===== config.mk =====
export PLATFORM = ihp-sg13g2
export DESIGN_NAME = io_input_responder
export DESIGN_NICKNAME = d
export VERILOG_FILES = /design/src/rtl/io_input_pkg.sv /design/src/rtl/io_debounce.sv /design/src/rtl/io_input_responder.sv
export SDC_FILE = /design/constraint.sdc
export NUM_CORES = 1
export LEC_CHECK = 0
export BUFFER_PORTS_ARGS = -buffer_cell sg13g2_buf_2
export CELL_PAD_IN_SITES_DETAIL_PLACEMENT = 1
export CELL_PAD_IN_SITES_GLOBAL_PLACEMENT = 1
export CORE_MARGIN = 35
export CORE_UTILIZATION = 46
export CTS_BUF_LIST = sg13g2_buf_2 sg13g2_buf_4 sg13g2_buf_8
export DETAILED_ROUTE_END_ITERATION = 6
export GPL_ROUTABILITY_DRIVEN = 0
export HOLD_SLACK_MARGIN = 0.03
export PLACE_DENSITY = 0.87
export SYNTH_ARGS = -nofsm -noshare
export SYNTH_HDL_FRONTEND = slang
export SYNTH_SLANG_ARGS = --single-unit

===== constraint.sdc =====
create_clock -name clk -period 2.5 [get_ports clk]
set_input_delay 0.375 -clock clk [delete_from_list [all_inputs] [get_ports clk]]
set_output_delay 0.375 -clock clk [all_outputs]
set_load 0.03 [all_outputs]

===== src/rtl/io_input_pkg.sv =====
// rtl/io_input_pkg.sv - shared types, constants and BCD helper for the IN responder
//
// Purpose: state encoding, BCD limit, default debounce length and the
//          three-digit BCD to binary conversion used at commit time.
// Ports:   none (package).

package io_input_pkg;

    typedef enum logic [1:0] {
        S_IDLE    = 2'd0,
        S_COLLECT = 2'd1,
        S_DONE    = 2'd2
    } state_e;

    localparam logic [3:0] BCD_MAX          = 4'd9;
    localparam int         DEBOUNCE_DEFAULT = 16;

    // cent*100 + dez*10 + uni built from shifted copies so no multiplier is
    // inferred: 100 = 64+32+4, 10 = 8+2. Max 999 fits in 10 bits.
    function automatic logic [9:0] bcd3_to_bin(input logic [3:0] cent,
                                               input logic [3:0] dez,
                                               input logic [3:0] uni);
        logic [9:0] hundreds;
        logic [9:0] tens;
        hundreds = {cent, 6'b0} + {1'b0, cent, 5'b0} + {4'b0, cent, 2'b0};
        tens     = {3'b0, dez, 3'b0} + {5'b0, dez, 1'b0};
        return hundreds + tens + {6'b0, uni};
    endfunction

endpackage


===== src/rtl/io_debounce.sv =====
// rtl/io_debounce.sv - button synchronizer, debouncer and registered press pulse
//
// Purpose: turns a raw asynchronous push button into a clean one-cycle press
//          pulse. Latency from a clean raw rising edge to press_o is
//          2 (sync) + DEBOUNCE_CYCLES (stability) + 1 (edge register) cycles.
// Ports:
//   clk     - system clock
//   reset   - asynchronous, active-high; debounced level returns to released
//   btn_i   - raw button level
//   press_o - one-cycle pulse on each debounced rising edge

module io_debounce
    import io_input_pkg::*;
#(
    parameter int DEBOUNCE_CYCLES = DEBOUNCE_DEFAULT
) (
    input  logic clk,
    input  logic reset,
    input  logic btn_i,
    output logic press_o
);

    localparam int                CNT_W    = $clog2(DEBOUNCE_CYCLES + 1);
    localparam logic [CNT_W-1:0]  CNT_LAST = CNT_W'(DEBOUNCE_CYCLES - 1);

    logic             sync1_q;
    logic             sync2_q;
    logic             level_q;
    logic             level_prev_q;
    logic             press_q;
    logic [CNT_W-1:0] cnt_q;

    always_ff @(posedge clk or posedge reset) begin
        if (reset) begin
            sync1_q      <= 1'b0;
            sync2_q      <= 1'b0;
            level_q      <= 1'b0;
            level_prev_q <= 1'b0;
            press_q      <= 1'b0;
            cnt_q        <= '0;
        end else begin
            sync1_q <= btn_i;
            sync2_q <= sync1_q;

            // Count consecutive cycles the synced input disagrees with the
            // debounced level; any agreeing cycle (a bounce) restarts it.
            if (sync2_q != level_q) begin
                if (cnt_q == CNT_LAST) begin
                    level_q <= sync2_q;
                    cnt_q   <= '0;
                end else begin
                    cnt_q <= cnt_q + CNT_W'(1);
                end
            end else begin
                cnt_q <= '0;
            end

            level_prev_q <= level_q;
            press_q      <= level_q & ~level_prev_q;
        end
    end

    assign press_o = press_q;

endmodule


===== src/rtl/io_input_responder.sv =====
// rtl/io_input_responder.sv - responder for the CPU blocking IN handshake
//
// Purpose: on rd_req, stall the core (busy) and collect up to three decimal
//          digits from the switches, each confirmed by the digit button; the
//          enter button commits the binary value with a one-cycle rd_valid.
// Ports:
//   clk, reset            - clock; asynchronous active-high reset
//   rd_req                - one-cycle IN request strobe
//   sw_in[3:0]            - raw switches, BCD candidate digit
//   btn_digit, btn_enter  - raw push buttons
//   busy                  - entry in progress, core holds pc
//   rd_valid, rd_data     - commit pulse and committed value (held)
//   disp_cent/dez/uni     - current BCD digits for the 7-segment decoders
//   digit_err             - one-cycle pulse when a digit press sees sw_in > 9

module io_input_responder
    import io_input_pkg::*;
#(
    parameter int DEBOUNCE_CYCLES = DEBOUNCE_DEFAULT,
    parameter int DATA_W          = 32,
    parameter int MAX_DIGITS      = 3
) (
    input  logic              clk,
    input  logic              reset,
    input  logic              rd_req,
    input  logic [3:0]        sw_in,
    input  logic              btn_digit,
    input  logic              btn_enter,
    output logic              busy,
    output logic              rd_valid,
    output logic [DATA_W-1:0] rd_data,
    output logic [3:0]        disp_uni,
    output logic [3:0]        disp_dez,
    output logic [3:0]        disp_cent,
    output logic              digit_err
);

    localparam logic [1:0] CNT_MAX = 2'(MAX_DIGITS);

    logic              digit_press;
    logic              enter_press;
    logic [3:0]        sw_sync1_q;
    logic [3:0]        sw_sync2_q;

    state_e            state_q;
    logic              busy_q;
    logic              rd_valid_q;
    logic              digit_err_q;
    logic [DATA_W-1:0] rd_data_q;
    logic [3:0]        uni_q;
    logic [3:0]        dez_q;
    logic [3:0]        cent_q;
    logic [1:0]        digit_cnt_q;

    logic              digit_ok;
    logic [3:0]        uni_d;
    logic [3:0]        dez_d;
    logic [3:0]        cent_d;
    logic [9:0]        commit_value;

    io_debounce #(.DEBOUNCE_CYCLES(DEBOUNCE_CYCLES)) u_db_digit (
        .clk     (clk),
        .reset   (reset),
        .btn_i   (btn_digit),
        .press_o (digit_press)
    );

    io_debounce #(.DEBOUNCE_CYCLES(DEBOUNCE_CYCLES)) u_db_enter (
        .clk     (clk),
        .reset   (reset),
        .btn_i   (btn_enter),
        .press_o (enter_press)
    );

    always_ff @(posedge clk or posedge reset) begin
        if (reset) begin
            sw_sync1_q <= '0;
            sw_sync2_q <= '0;
        end else begin
            sw_sync1_q <= sw_in;
            sw_sync2_q <= sw_sync1_q;
        end
    end

    // Shifted digits are computed ahead of the FSM so that a digit press in
    // the same cycle as enter is already part of the committed value.
    always_comb begin
        digit_ok = digit_press && (sw_sync2_q <= BCD_MAX);
        uni_d    = uni_q;
        dez_d    = dez_q;
        cent_d   = cent_q;
        if (digit_ok) begin
            cent_d = dez_q;
            dez_d  = uni_q;
            uni_d  = sw_sync2_q;
        end
        commit_value = bcd3_to_bin(cent_d, dez_d, uni_d);
    end

    always_ff @(posedge clk or posedge reset) begin
        if (reset) begin
            state_q     <= S_IDLE;
            busy_q      <= 1'b0;
            rd_valid_q  <= 1'b0;
            digit_err_q <= 1'b0;
            rd_data_q   <= '0;
            uni_q       <= '0;
            dez_q       <= '0;
            cent_q      <= '0;
            digit_cnt_q <= '0;
        end else begin
            rd_valid_q  <= 1'b0;
            digit_err_q <= 1'b0;
            case (state_q)
                S_IDLE: begin
                    if (rd_req) begin
                        state_q     <= S_COLLECT;
                        busy_q      <= 1'b1;
                        uni_q       <= '0;
                        dez_q       <= '0;
                        cent_q      <= '0;
                        digit_cnt_q <= '0;
                    end
                end
                S_COLLECT: begin
                    uni_q  <= uni_d;
                    dez_q  <= dez_d;
                    cent_q <= cent_d;
                    if (digit_ok && digit_cnt_q != CNT_MAX) begin
                        digit_cnt_q <= digit_cnt_q + 2'd1;
                    end
                    if (digit_press && !digit_ok) begin
                        digit_err_q <= 1'b1;
                    end
                    // Entering DONE: result and valid are registered here so
                    // they are presented during the DONE cycle itself.
                    if (enter_press) begin
                        state_q    <= S_DONE;
                        busy_q     <= 1'b0;
                        rd_valid_q <= 1'b1;
                        rd_data_q  <= DATA_W'(commit_value);
                    end
                end
                S_DONE: begin
                    state_q <= S_IDLE;
                end
                default: begin
                    state_q <= S_IDLE;
                    busy_q  <= 1'b0;
                end
            endcase
        end
    end

    assign busy      = busy_q;
    assign rd_valid  = rd_valid_q;
    assign rd_data   = rd_data_q;
    assign digit_err = digit_err_q;
    assign disp_uni  = uni_q;
    assign disp_dez  = dez_q;
    assign disp_cent = cent_q;

endmodule


# [After elaboration in Yosys (flattened, before gate mapping)]
# Cells that the tools add are included.
# W data, S select, Z words.
[classes] eq_ne=8 addsub=7 reduce_logical=11 bitwise_logic=5 n_mux=21 magnitude_cmp=1
[ops] cell="$pmux W4 S2" count=3
[ops] cell="$mux W5" count=4
[ops] cell="$mux W4" count=4
[ops] cell="$add A10 B4 Y10" count=1
[ops] cell="$add A10 B6 Y10" count=1
[ops] cell="$add A10 B8 Y10" count=1
[ops] cell="$add A10 B9 Y10" count=1
[ops] cell="$add A5 B1 Y5 const B" count=2
[ops] cell="$eq A5 B4 Y1 const B" count=2
[ops] cell="$reduce_and A2 Y1" count=5
[ops] cell="$add A7 B5 Y8" count=1
[ops] cell="$mux W1" count=6
[ops] cell="$le A4 B4 Y1 const B" count=1
[ops] cell="$mux W2" count=2
[ops] cell="$pmux W2 S2" count=1
[ops] cell="$not A1 Y1" count=3
[ops] cell="$pmux W1 S3" count=1
[ops] cell="$reduce_and A3 Y1" count=1
[ops] cell="$and A1 B1 Y1" count=2
[ops] cell="$eq A2 B1 Y1 const B" count=1
[ops] cell="$eq A2 B2 Y1 const B" count=1
[ops] cell="$logic_and A1 B1 Y1" count=2
[ops] cell="$logic_not A2 Y1" count=1
[ops] cell="$ne A1 B1 Y1" count=2
[ops] cell="4 further kinds" count=4
[word_totals] wordCells=75 ff_bits=55 inputBits=9

# [Logic depth before layout (Yosys ltp)]
# Gate-level depths: netlist of the first run.
[depth] word_depth=7 ltp_mapped=13 depth_no_buf=10

# [Modules after synthesis]
# From an unflattened synthesis of the first run, not the netlist that was laid out.
[hier_totals] cells_unflattened=360 area_unflattened_um2=5736.5
[by_module_without_submodules] module="io_input_responder" cells_per_inst=306 area_each_um2=4404.7 n_inst=1
[by_module_without_submodules] module="io_debounce" cells_per_inst=27 area_each_um2=665.9 n_inst=2

# [Worst setup path after synthesis of the first run]
# Ideal clock, no wire load.
[synth_path] path_kind="register -> register" from="reg cent_q[0], in the netlist disp_cent[0]" to="reg rd_data_q[9], in the netlist rd_data[9]" stages_incl_launch_ff=13 n_path_buf=2 arrival_ns=1.821 slack_ns=0.552 path_cell_list="dfrbpq_1 buf_1 and2_1 a221oi_1 buf_1 xor2_1 xnor2_1 a21oi_2 a22oi_1 nand3_1 o21ai_1 xnor2_1 o21ai_1"
[synth_between] elab_chain_cells=5
[synth_rtl] item="from (decl)" line_no="io_input_responder.sv:52" rtl="logic [3:0] cent_q;"
[synth_rtl] item="from (signal assigned)" line_no="io_input_responder.sv:128" rtl="cent_q <= cent_d;"
[synth_rtl] item="$mux W4 (*)" line_no="io_input_responder.sv:92" rtl="if (digit_ok) begin"
[synth_rtl] item="$add A10 B9 Y10" line_no="io_input_pkg.sv:25" rtl="hundreds = {cent, 6'b0} + {1'b0, cent, 5'b0} + {4'b0, cent, 2'b0};"
[synth_rtl] item="$add A10 B6 Y10 (*)" line_no="io_input_pkg.sv:25"
[synth_rtl] item="$add A10 B8 Y10 (*)" line_no="io_input_pkg.sv:27" rtl="return hundreds + tens + {6'b0, uni};"
[synth_rtl] item="$add A10 B4 Y10 (*)" line_no="io_input_pkg.sv:27"
[synth_rtl] item="to (signal assigned)" line_no="io_input_responder.sv:141" rtl="rd_data_q <= DATA_W'(commit_value);"
[synth_rtl] item="to (decl)" line_no="io_input_responder.sv:49" rtl="logic [DATA_W-1:0] rd_data_q;"
# Mark *: on every way between the ends. The rest lies on a longest branch, timed or not.
# A chain may end at the register's enable or synchronous reset.

# [Worst setup path in the final report of the first run]
[layout_path] from="reg sw_sync2_q[3]" to="reg rd_data_q[8], in the netlist rd_data[8]"
[layout_between] elab_chain_cells=7 word_cells_on_any_way=10 cone_classes="5 x add/sub; 1 x order compare; 3 x mux; 1 x reduce/logical"
[layout_rtl] item="from (decl)" line_no="io_input_responder.sv:43" rtl="logic [3:0] sw_sync2_q;"
[layout_rtl] item="from (signal assigned)" line_no="io_input_responder.sv:81" rtl="sw_sync2_q <= sw_sync1_q;"
[layout_rtl] item="$le A4 B4 Y1" line_no="io_input_responder.sv:88" rtl="digit_ok = digit_press && (sw_sync2_q <= BCD_MAX);"
[layout_rtl] item="$logic_and A1 B1 Y1" line_no="io_input_responder.sv:88"
[layout_rtl] item="$mux W4" line_no="io_input_responder.sv:92"
[layout_rtl] item="$add A10 B9 Y10" line_no="io_input_pkg.sv:25"
[layout_rtl] item="$add A10 B6 Y10" line_no="io_input_pkg.sv:25"
[layout_rtl] item="$add A10 B8 Y10" line_no="io_input_pkg.sv:27"
[layout_rtl] item="$add A10 B4 Y10 (*)" line_no="io_input_pkg.sv:27"
# Marks and branches as above.

==> results of run 1 <==
==> worst max-delay path by stage <==
stage	to	start	slack [ps]	cells after the start
5_1_grt	rd_data[9]	u_db_digit.press_o	0.9	12
2_1_floorplan	rd_data[9]	disp_cent[0]	550	12
3_3_place_gp	rd_data[9]	sw_sync2_q[2]	320	11
3_5_place_dp	rd_data[8]	sw_sync2_q[2]	160	11
6_report	rd_data[8]	sw_sync2_q[3]	190	12
4_1_cts	rd_data[8]	sw_sync2_q[2]	140	11
==> layout by cell type, fill, tap and decap left out, drive strengths merged, types with 5 or more instances in the layout <==
master   n
xnor2   21
nor3     7
tielo   22
buf     84
inv     27
xor2    11
a21o     9
nor2b   22
and3     5
nand2   33
mux2     9
and2    25
o21ai   36
a221oi  11
a21oi   18
dfrbpq  55
nand4    7
nor2    22
a22oi   23
nand3   13
==> kinds of logic (layout without fill, tap and decap cells) <==
logic type / after synthesis / after routing / synth area share
AO/OA/AOI/OAI: 97 / 97 / 0.166
other: 1 / 22 / 0.00119
multiplexers: 9 / 9 / 0.0267
XOR/XNOR: 32 / 32 / 0.0759
buffers and inverters: 73 / 111 / 0.0806
flip-flops: 55 / 55 / 0.440
AND/OR/NAND/NOR: 146 / 146 / 0.209
==> power by group <==
part           switching [W]  internal (W)
Sequential         0.0000110       0.00120
Combinational      0.0000528     0.0000171
Clock               0.000180      0.000134
==> state kept, by name, summed over array words and instances, names as in the netlist <==
signal and cells:
busy 1, digit_err 1, disp_cent 4, disp_dez 4, disp_uni 4, rd_data 10, rd_valid 1, state_q 2
sw_sync1_q 4, sw_sync2_q 4, u_db_digit.cnt_q 5, u_db_digit.level_prev_q 1, u_db_digit.level_q 1, u_db_digit.press_o 1, u_db_digit.sync1_q 1, u_db_digit.sync2_q 1
u_db_enter.cnt_q 5, u_db_enter.level_prev_q 1, u_db_enter.level_q 1, u_db_enter.press_o 1, u_db_enter.sync1_q 1, u_db_enter.sync2_q 1
==> final cells by class <==
cell class,count,area [µm²]
multi-input combinational,284,2930
clock inverter,1,5.44
clock buffer,9,131
tie,22,160
timing repair buffer,75,610
fill,902,5960
inverter,26,142
sequential,55,2690
==> through the flow <==
step / setup WS, ps / power [W] / cell area (µm²) / std cells
6_report: 189 / 0.00159 / 6670 / 472
5_1_grt: 0.866 / 0.00164 / 6670 / 472
4_1_cts: 142 / 0.00160 / 6620 / 465
3_5_place_dp: 156 / 0.00129 / 6480 / 455
3_3_place_gp: 315 / 0.00128 / 6480 / 455
2_1_floorplan: 552 / 0.00128 / 6280 / 434
==> what timing repair did <==
action,in CTS,in global routing
gates resized for setup,0,0
setup buffers,0,7
setup endpoints to repair,0,2
endpoints found under the hold margin,0,0
==> routing by layer <==
metal	GRT usage	routed length, µm	vias to the layer above
Metal5	0	0	-
Metal4	0.000256	399	0
Metal3	0.0780	5550	77
Metal2	0.143	7710	1317
Metal1	-	-	1530
==> flow_metrics.py, run 1 <==
metrics = {
    "outcome": {
        "status": "complete, no violations",
    },
    "routing": {
        "via_count": 2924,
        "ant_nets": 0,
        "drtIter0Drc": 142,
        "viasPerCell": 6.19,
        "wl_mm": 13.7,
        "drc_errors": 0,
        "avgRoutedWirePerCell_um": 28.9,
        "drt_first_pass_iters": 4,
    },
    "worst_setup_path": {
        "required_ps": 2620,
        "crit_chain": "o21ai_1, buf_2, buf_1, a221oi_1, xor2_1, xnor2_1, nor2_1, a21oi_1, o21ai_1, nand3_1, xor2_1, o21ai_1",
        "rrSetupSlack_ps": 190,
        "r2r_start": "sw_sync2_q[3]",
        "path_delay_family": "compound AO/OA/AOI/OAI gates",
        "start_kind": "flop",
        "cp_common_cell": "o21ai_1",
        "worstPathArrival_ps": 2430,
        "crit_path_end_kind": "flop",
        "cp_slowest_stage_delay_ps": 340,
        "crit_type": "reg -> reg",
        "crit_fanout": 7,
        "reg2reg_to": "rd_data[8]",
        "slowest_stage": "a221oi_1",
        "cp_num_buf_inv": 2,
        "reg2regPathDepth": 12,
    },
    "synthesis": {
        "ys_seq_area_frac": 0.440,
        "synthTopCellsByCount": "dfrbpq_1, buf_1, o21ai_1",
        "yosysUniqueCellTypes": 27,
        "ys_warn_count": 1,
        "synth_top_area_frac": 0.440,
        "yosysMostFrequentCell": "dfrbpq_1",
        "synth_area_per_cell_um2": 14.8,
        "netlist_top_cells_area": "dfrbpq_1, o21ai_1, buf_1",
        "synthCells": 413,
        "yosysTopAreaCell": "dfrbpq_1",
        "synth.cell_area_um2": 6120,
        "synthFlopType": "dfrbpq_1",
        "synth-seq-cells": 55,
    },
    "pwr": {
        "p_per_area_nw_per_um2": 238,
        "power.leakage_nw": 353,
        "vdd_ir_drop_max_mv": 2.68,
    },
    "placed_design": {
        "dp_hpwl_mm": 11.3,
        "portBuffers": 33,
    },
    "cts": {
        "h-tree-depth": 3,
        "clock_latency_ps": 240,
        "cts_tree": "built",
        "cts_root_buf": "buf_4",
        "cts_sinks": 55,
        "clk_pin_slew_ps": 50,
        "cts_buffers": 9,
        "hold_buffers": 0,
        "clk_path_buf_depth": 2,
    },
    "floorplanning": {
        "dieWidth_um": 185,
        "tap_cells": 0,
        "num_rows": 29,
        "die_h_um": 185,
        "initial_core_util": 0.485,
        "die_area_um2": 34400,
        "ios": 56,
        "core_um2": 12600,
    },
    "timing": {
        "period_needed_ps": 2310,
        "fin_hold_ws_ps": 197,
        "tightest_slew_ps": 383,
        "drv_fanout": 0,
        "rsz0062_at_grt": "false",
        "hold_violations": 0,
        "setup_tns_ps": 0,
        "fmax_mhz": 433,
        "slew-limit-headroom": 0.847,
        "post-route-period-util": 0.925,
        "setup_viol": 0,
        "report.final.slew_viol_count": 0,
        "skew_ps": 6.16,
    },
    "hold_path": {
        "min_from": "sw_sync1_q[2]",
        "hold_depth": 0,
        "whs_endpoint": "sw_sync2_q[2]",
        "hold_class": "reg -> reg",
    },
    "layout": {
        "syn2layout_area_growth_pct": 8.92,
        "fin_util": 0.528,
        "antennaDiodeCount": 0,
        "num-nets-final": 482,
        "drive_above_1_share": 0.0975,
    },
    "grt": {
        "grt_pass1_wl_mm": 21.1,
        "grt_max_degree": 9,
        "grt_pass1_vias": 3035,
        "antenna_found_initial": 0,
        "grt_usage": 0.0537,
        "grt_overflow": 0,
    },
    "flow_run": {
        "cap_viol_max_count": 0,
    },
}
(Power assumes the default switching activity.)
==> inputs of run 2 (changes only) <==
PLACE_DENSITY = 0.92   (was 0.87)
==> flow_metrics.py, run 2 (synthesis gave the netlist of run 1 again) <==
metrics = {
    "outcome": {
        "status": "complete, no violations",
    },
    "grt": {
        "grt_overflow": 0,
        "grt_pass1_vias": 3043,
        "grt_max_degree": 9,
        "grt_usage": 0.0537,
        "grt_pass1_wl_mm": 21.2,
        "antenna_found_initial": 0,
    },
    "timing": {
        "skew_ps": 7.16,
        "tightest_slew_ps": 408,
        "period_needed_ps": 2300,
        "fmax_mhz": 435,
        "report.final.slew_viol_count": 0,
        "slew-limit-headroom": 0.837,
        "setup_tns_ps": 0,
        "drv_fanout": 0,
        "fin_hold_ws_ps": 197,
        "post-route-period-util": 0.920,
        "setup_viol": 0,
        "rsz0062_at_grt": "false",
        "hold_violations": 0,
    },
    "floorplanning": {
        "core_um2": 12600,
        "num_rows": 29,
        "ios": 56,
        "die_h_um": 185,
        "die_area_um2": 34400,
        "dieWidth_um": 185,
        "tap_cells": 0,
        "initial_core_util": 0.485,
    },
    "layout": {
        "largest_reg_flops": 10,
        "num-nets-final": 478,
        "regArea_um2": 2690,
        "fill_cells": 892,
        "fin_util": 0.526,
        "syn2layout_area_growth_pct": 8.39,
        "final_common_cell": "dfrbpq_1",
        "multi_input_area_um2": 2930,
        "drive_above_1_share": 0.0940,
        "antennaDiodeCount": 0,
        "final_cell_mix": "dfrbpq_1, buf_1, o21ai_1, buf_2, nand2_1",
    },
    "worst_setup_path": {
        "crit_path_end_kind": "flop",
        "start_kind": "flop",
        "worstPathArrival_ps": 2420,
        "r2r_start": "sw_sync2_q[2]",
        "required_ps": 2620,
        "crit_type": "reg -> reg",
        "rrSetupSlack_ps": 200,
        "crit_start": "sw_sync2_q[2]",
        "crit_fanout": 6,
    },
    "cts": {
        "cts_tree": "built",
        "cts_root_buf": "buf_4",
        "cts_sinks": 55,
        "clk_pin_slew_ps": 50,
        "clk_path_buf_depth": 2,
        "clock_latency_ps": 240,
        "cts_buffers": 9,
        "cts_setup_buffers": 0,
        "cts_resized": 0,
        "h-tree-depth": 3,
        "hold_buffers": 0,
    },
    "placed_design": {
        "portBuffers": 33,
        "dp_hpwl_mm": 11.4,
    },
    "pwr": {
        "vdd_ir_drop_max_mv": 2.70,
        "power.leakage_nw": 355,
        "p_per_area_nw_per_um2": 240,
        "finalPower_w": 0.00159,
    },
    "routing": {
        "ant_nets": 0,
        "drc_errors": 0,
        "drtIter0Drc": 134,
        "drt_first_pass_iters": 4,
        "via_count": 2958,
        "viasPerCell": 6.32,
        "wl_mm": 13.8,
        "avgRoutedWirePerCell_um": 29.6,
    },
    "hold_path": {
        "min_from": "sw_sync1_q[2]",
        "hold_class": "reg -> reg",
    },
    "flow_run": {
        "cap_viol_max_count": 0,
    },
}
==> run 2: cell types whose count changed in the layout (fill, tap and decap cells not counted), sizes merged <==
cell,delta
buf,-4
==> run 2: cell type report <==
cell class,instances,area share
tie,22,0.0241
sequential,55,0.406
clock inverter,1,0.000820
clock buffer,9,0.0197
multi-input combinational,284,0.441
inverter,26,0.0213
timing repair buffer,71,0.0869
==> run 2: report_power, final <==
group          total [W]  internal [W]  switching (W)
clock network   0.000318      0.000134       0.000183
logic          0.0000704     0.0000169      0.0000534
registers        0.00121       0.00119      0.0000106
total            0.00159       0.00135       0.000247
==> run 2: path summary, 6_finish.rpt <==
check / end / cells past startpoint
max: rd_data[8] / 11
min: sw_sync2_q[2] / 0
max reg2reg: rd_data[8] / 11
min reg2reg: sw_sync2_q[2] / 0
max in group asynchronous: u_db_enter.cnt_q[2] / 4
min in group asynchronous: disp_uni[0] / 2
==> run 2: per-layer routing <==
metal	track usage	vias to the layer above	part of all wire	routed length, µm
Metal5	0	-	0.0020	27
Metal4	0.000897	2	0.046	639
Metal3	0.0786	99	0.41	5620
Metal2	0.142	1335	0.55	7550
Metal1	-	1522	-	-
==> run 2: metrics by stage <==
step / cells / worst slack (ps) / area [µm²]
global placement: 457 / 283 / 6490
finish: 468 / 199 / 6640
detailed placement: 457 / 119 / 6490
global route: 468 / 19.4 / 6640
CTS: 467 / 93.7 / 6630
floorplan: 434 / 552 / 6280
==> run 2: worst max-delay path: stages (launching register included) <==
cell and delay [ps]:
dfrbpq_1 210, or2_1 200, buf_1 140, a221oi_1 340, xor2_1 210, xnor2_1 270, a21oi_2 140, a22oi_1 220
nand4_1 180, nand3_1 100, xor2_1 120, o21ai_1 70
